[src/rtl/fetch_pkg.sv]
// Shared definitions for the instruction-fetch controller.
package fetch_pkg;

    localparam int unsigned ADDR_W_DEF       = 10;
    localparam int unsigned INSTR_W_DEF      = 16;
    localparam int unsigned RESET_VECTOR_DEF = 0;

    // Fetch FSM state encoding
    typedef enum logic [1:0] {
        FETCH = 2'd0,
        STALL = 2'd1,
        FLUSH = 2'd2
    } fetch_state_t;

endpackage

[src/rtl/fetch_skid_buf.sv]
// Two-entry output stage: the decode-facing register plus a skid register
// that catches one instruction arriving while decode is back-pressuring.
module fetch_skid_buf
    import fetch_pkg::*;
#(
    parameter int unsigned ADDR_W  = ADDR_W_DEF,
    parameter int unsigned INSTR_W = INSTR_W_DEF
) (
    input  logic               clk,
    input  logic               reset,
    input  logic               flush,
    input  logic               push,
    input  logic [INSTR_W-1:0] push_instr,
    input  logic [ADDR_W-1:0]  push_pc,
    input  logic               instr_ready,
    output logic [INSTR_W-1:0] instr,
    output logic [ADDR_W-1:0]  instr_pc,
    output logic               instr_valid,
    output logic               skid_valid
);

    logic [INSTR_W-1:0] skid_instr;
    logic [ADDR_W-1:0]  skid_pc;

    // Output/skid registers; flush wins over everything but reset, and a
    // transfer that coincides with the flush has already completed at decode.
    always_ff @(posedge clk) begin
        if (reset) begin
            instr       <= '0;
            instr_pc    <= '0;
            instr_valid <= 1'b0;
            skid_instr  <= '0;
            skid_pc     <= '0;
            skid_valid  <= 1'b0;
        end else if (flush) begin
            instr_valid <= 1'b0;
            skid_valid  <= 1'b0;
        end else if (skid_valid) begin
            // Output slot is full while skid holds data; drain skid on transfer
            if (instr_ready) begin
                instr      <= skid_instr;
                instr_pc   <= skid_pc;
                skid_valid <= 1'b0;
            end
        end else if (push) begin
            if (!instr_valid || instr_ready) begin
                instr       <= push_instr;
                instr_pc    <= push_pc;
                instr_valid <= 1'b1;
            end else begin
                skid_instr <= push_instr;
                skid_pc    <= push_pc;
                skid_valid <= 1'b1;
            end
        end else if (instr_ready) begin
            instr_valid <= 1'b0;
        end
    end

endmodule

[src/rtl/fetch_ctrl.sv]
// Instruction-fetch controller: drives the external PC register's next value,
// issues instruction-memory reads and hands instructions to decode.
module fetch_ctrl
    import fetch_pkg::*;
#(
    parameter int unsigned ADDR_W       = ADDR_W_DEF,
    parameter int unsigned INSTR_W      = INSTR_W_DEF,
    parameter int unsigned RESET_VECTOR = RESET_VECTOR_DEF
) (
    input  logic               clk,
    input  logic               reset,
    input  logic [ADDR_W-1:0]  pc_out,
    output logic [ADDR_W-1:0]  pc_in,
    output logic               imem_req,
    output logic [ADDR_W-1:0]  imem_addr,
    input  logic               imem_ack,
    input  logic [INSTR_W-1:0] imem_data,
    input  logic               redirect,
    input  logic [ADDR_W-1:0]  redirect_target,
    output logic [INSTR_W-1:0] instr,
    output logic [ADDR_W-1:0]  instr_pc,
    output logic               instr_valid,
    input  logic               instr_ready
);

    localparam logic [ADDR_W-1:0] RV = ADDR_W'(RESET_VECTOR);

    fetch_state_t       state;
    fetch_state_t       state_nxt;
    logic [ADDR_W-1:0]  req_addr;
    logic               push_c;
    logic               slot_free_c;
    logic               skid_valid;

    assign slot_free_c = !instr_valid || instr_ready;

    // State register
    always_ff @(posedge clk) begin
        if (reset) begin
            state <= FETCH;
        end else begin
            state <= state_nxt;
        end
    end

    // Remember the address of the read issued while fetching so a flushed
    // read keeps its address stable until memory acknowledges it.
    always_ff @(posedge clk) begin
        if (reset) begin
            req_addr <= RV;
        end else if (state == FETCH) begin
            req_addr <= pc_out;
        end
    end

    // Next-state, PC-next mux and memory request
    always_comb begin
        state_nxt = state;
        pc_in     = pc_out;
        imem_req  = 1'b0;
        imem_addr = pc_out;
        push_c    = 1'b0;

        case (state)
            FETCH: begin
                imem_req = 1'b1;
                if (imem_ack && !redirect) begin
                    push_c = 1'b1;
                    pc_in  = pc_out + ADDR_W'(1);
                    if (!slot_free_c) begin
                        state_nxt = STALL;
                    end
                end else if (!imem_ack && redirect) begin
                    // Read still outstanding: wait it out and drop its data
                    state_nxt = FLUSH;
                end
            end
            STALL: begin
                if (redirect || instr_ready || !skid_valid) begin
                    state_nxt = FETCH;
                end
            end
            FLUSH: begin
                imem_req  = 1'b1;
                imem_addr = req_addr;
                // An ack here retires the stale read even if another redirect
                // arrives, so there is nothing left to flush.
                if (imem_ack) begin
                    state_nxt = FETCH;
                end
            end
            default: begin
                state_nxt = FETCH;
            end
        endcase

        if (redirect) begin
            pc_in = redirect_target;
        end

        if (reset) begin
            state_nxt = FETCH;
            pc_in     = RV;
            imem_req  = 1'b0;
            push_c    = 1'b0;
        end
    end

    // Decode-facing output register with skid slot
    fetch_skid_buf #(
        .ADDR_W  (ADDR_W),
        .INSTR_W (INSTR_W)
    ) u_skid (
        .clk         (clk),
        .reset       (reset),
        .flush       (redirect),
        .push        (push_c),
        .push_instr  (imem_data),
        .push_pc     (pc_out),
        .instr_ready (instr_ready),
        .instr       (instr),
        .instr_pc    (instr_pc),
        .instr_valid (instr_valid),
        .skid_valid  (skid_valid)
    );

endmodule

[config.mk]
export PLATFORM = ihp-sg13g2
export DESIGN_NAME = fetch_ctrl
export DESIGN_NICKNAME = d
export VERILOG_FILES = /design/src/rtl/fetch_pkg.sv /design/src/rtl/fetch_skid_buf.sv /design/src/rtl/fetch_ctrl.sv
export SDC_FILE = /design/constraint.sdc
export NUM_CORES = 1
export LEC_CHECK = 0
export BUFFER_PORTS_ARGS = -buffer_cell sg13g2_buf_2
export CAP_MARGIN = 20
export CORE_UTILIZATION = 55
export DETAILED_ROUTE_END_ITERATION = 8
export PLACE_DENSITY = 0.84
export SLEW_MARGIN = 25
export SYNTH_ARGS = -nofsm -noshare
export SYNTH_HDL_FRONTEND = slang
export SYNTH_SLANG_ARGS = --single-unit
[constraint.sdc]
create_clock -name clk -period 2.2 [get_ports clk]
set_input_delay 0.44 -clock clk [delete_from_list [all_inputs] [get_ports clk]]
set_output_delay 0.44 -clock clk [all_outputs]
set_load 0.02 [all_outputs]
==> summary.txt <==
Run status
  • Status: complete, but fails checks
  • Violated checks: max-fanout violations

CTS
  • Post-CTS setup buffers: 0
  • Hold buffer count at CTS: 0
  • Worst skew pair latency: 0.34 ns
  • Clock transition at path regs: 0.03 ns
  • Clock sinks: 66
  • CTS Root Cell: buf_4
  • H-tree levels: 4
  • CTS tree: done
  • Cts bufs inserted: 17
  • Post-CTS sizing: 0
  • Longest Clk Path Bufs: 2

Die
  • Row cnt: 28
  • Io pins: 89
  • Core Box Area: 11600 um^2
  • Tap Cells: 0
  • Die area: 21200 um^2
  • Die X-Extent: 145 um
  • Chip height: 145 um
  • Initial Util: 57.7%

STA
  • Tcrit/Tclk final: 87.0%
  • Peak Freq: 522 MHz
  • RSZ-0062 raised after global routing: false
  • Fin. max-slew vios: 0
  • Setup TNS: 0 ns
  • Setup Skew: 0.00472 ns
  • Worst-Margin Slew: 0.460 ns
  • Max-fanout violation count: 1
  • Slew headroom: 81.7%
  • Fin. Hold Viols: 0
  • Crit path time final: 1.91 ns
  • Finish-stage setup viols: 0

Power
  • Net switching power: 0.524 mW
  • Power per Cell Area: 341 nW/um^2
  • Seq pwr share: 58.7%
  • Clk pwr share: 32.2%
  • Switching Fraction: 18.3%
  • P_leak: 242 nW
  • VDD IR max: 4.92 mV
  • Internal power: 2.33 mW
  • Combinational power share: 9.1%

Yosys
  • Synth area leaders: dfrbpq_1 (48%), a21oi_1 (9.9%), mux2_1 (9.2%)
  • Ys Warns: 1
  • Distinct cells, synth: 30
  • Post-synth top area share: 48.2%
  • Yosys reg bits: 66
  • Gate Count Post-Synth: 415
  • Avg Synthesized Cell Area: 16.2 um^2
  • Most area-hungry cell type in the Yosys netlist: dfrbpq_1
  • Post-synth design cell area: 6710 um^2
  • Ys flop type: dfrbpq_1
  • Sequential fraction of the synthesis area: 48.2%

Worst setup path
  • Reg2reg path depth: 7
  • CP bufs+invs: 3
  • CP dominant cell by count: buf_2
  • CP top delay family: simple AND/OR/NAND/NOR gates
  • CP max-delay cell: nor3_2
  • Worst Setup End Kind: output pin
  • CP arrival: 1.47 ns
  • R2r setup slk: 0.71 ns
  • Worst path cell trace: buf_2, nand4_1, nor3_2, buf_1, xnor2_1, a21oi_1, buf_2
  • WS Path Type: in2out
  • Worst Setup Start Kind: input port
  • Worst R2R End: u_skid.instr[8]$_SDFFE_PP0P_
  • Req. time, crit path: 1.76 ns
  • R2R Path Start: state[1]$_SDFFE_PP0P_
  • Worst Path Max Fanout: 8
  • Crit-path max cell delay: 0.27 ns

Placement
  • Final GP Congestion: 0.580
  • Dpl cells: 578
  • HPWL Detailed: 11300 um
  • Port Buffers: 88

Min path
  • Hold path startpoint: imem_ack
  • Hold Path End: state[1]$_SDFFE_PP0P_
  • Hold path depth: 2
  • Min-Delay Path Class: in2reg

Final layout
  • Layout Nets: 638
  • Number of antenna diodes: 0
  • P&R area growth vs syn: 25.1%
  • Commonest non-fill, non-tap cells in the layout: buf_2 (89), nand2_1 (78), a21oi_1 (73), dfrbpq_1 (66), tiehi (66)
  • FILL cells: 577
  • Fraction of layout cells with a size suffix above 1: 18.6%
  • Final non-filler cell total: 609
  • Most common cell after layout, fill and taps aside: buf_2

Routing
  • Routed Antenna Nets: 0
  • Initial DRC Count: 225
  • TritonRoute pass-1 iters: 4
  • Post-DR wirelength/cell: 23.4 um
  • DRC viols: 0
  • Vias per inst: 5.69
  • Via count: 3467
  • Total wire length: 14200 um

Global route
  • Largest net degree at the start of global routing: 17
  • Antenna violations before repair: 0
  • Tot GR Track Use: 9.54%
  • Global route total overflow: 0
  • Global-route wire length before repair: 22900 um
  • Number of global-route vias before repair: 3571

Flow run
  • Max-Cap Viols: 0
[Yosys cell counts, types with 2 or more instances]
library cell   n
nor4_1         4
a21oi_1       73
a21o_1         3
and4_1         4
nor2b_1        5
buf_1         17
o21ai_1       10
xnor2_1        3
nand2_1       78
nor3_1        59
nand2b_1       2
a221oi_1       2
buf_2          8
a21oi_2        2
nor4_2         2
inv_1          9
mux2_1        34
nor2_1         8
dfrbpq_1      66
or2_1          4
buf_8          4
nand4_1        4
buf_4          7
[flip-flops by register name, indices dropped and copies added (netlist names)]
signal	count
u_skid.skid_pc	10
u_skid.skid_instr	16
u_skid.skid_valid	1
state	2
u_skid.instr_valid	1
req_addr	10
u_skid.instr	16
u_skid.instr_pc	10
[per-stage QoR]
stage | cell area, um^2 | worst slack (ns) | utilization [%] | total power, mW | hold slack (ns)
finish | 8390 | 0.285 | 72.1 | 2.86 | 0.257
global route | 8390 | 0.174 | 72.1 | 2.96 | 0.224
CTS | 8390 | 0.307 | 72.1 | 2.87 | 0.247
detailed placement | 7920 | 0.310 | 68.1 | 1.95 | 0.285
global placement | 7920 | 0.365 | 68.1 | 1.95 | 0.283
floorplan | 7180 | 0.504 | - | 1.85 | 0.277
[logic make-up (layout without fill, tap and decap cells)]
kind of cell	after synthesis	count (layout)	share of synthesized area (%)
compound gates	91	91	12.8
xor+xnor	3	3	0.649
buf+inv	45	174	6.57
flops	66	66	48.2
mux	34	34	9.19
other cells	1	66	0.108
simple gates	175	175	22.5
[power groups by stage]
stage | registers (mW) | logic [mW] | clock network, mW
floorplan | 1.71 | 0.144 | 0
global placement | 1.69 | 0.254 | 0
detailed placement | 1.69 | 0.258 | 0
CTS | 1.68 | 0.259 | 0.934
global route | 1.68 | 0.289 | 0.996
finish | 1.68 | 0.261 | 0.919
[final cells by class]
cell class	instances	area [um^2]	share of cell area (%)
tie cells	66	479	5.71
inverters	9	49.0	0.584
multi-input cells	303	3030	36.1
clock buffers	17	392	4.67
repair buffers	134	1130	13.5
flip-flops and latches	66	3230	38.5
clock inverters	14	76.2	0.908
[worst reg2reg max path: stages (launching register included)]
cell and delay (ns):
dfrbpq_1 0.22, nor2_2 0.07, buf_1 0.18, a21o_1 0.31, buf_1 0.17, buf_1 0.18, a21oi_1 0.11, nor3_1 0.11
[layer usage]
| metal | vias up | track usage, % | wire (um) |
|---|---|---|---|
| Metal2 | 1553 | 26.0 | 7790 |
| Metal1 | 1809 | - | - |
| Metal5 | - | 0 | 0 |
| Metal4 | 0 | 0.371 | 666 |
| Metal3 | 105 | 13.4 | 5780 |
[worst max path at each step]
stage                         start       end  slack (ns)  depth (start not counted)
after detailed placement  pc_out[0]  pc_in[6]        0.31                          6
after global routing      pc_out[0]  pc_in[6]        0.17                          6
after floorplan            redirect  pc_in[7]        0.50                          5
after global placement    pc_out[0]  pc_in[4]        0.36                          7
after CTS                 pc_out[0]  pc_in[6]        0.31                          6
final                     pc_out[0]  pc_in[4]        0.29                          7
(Power assumes the default switching activity.)
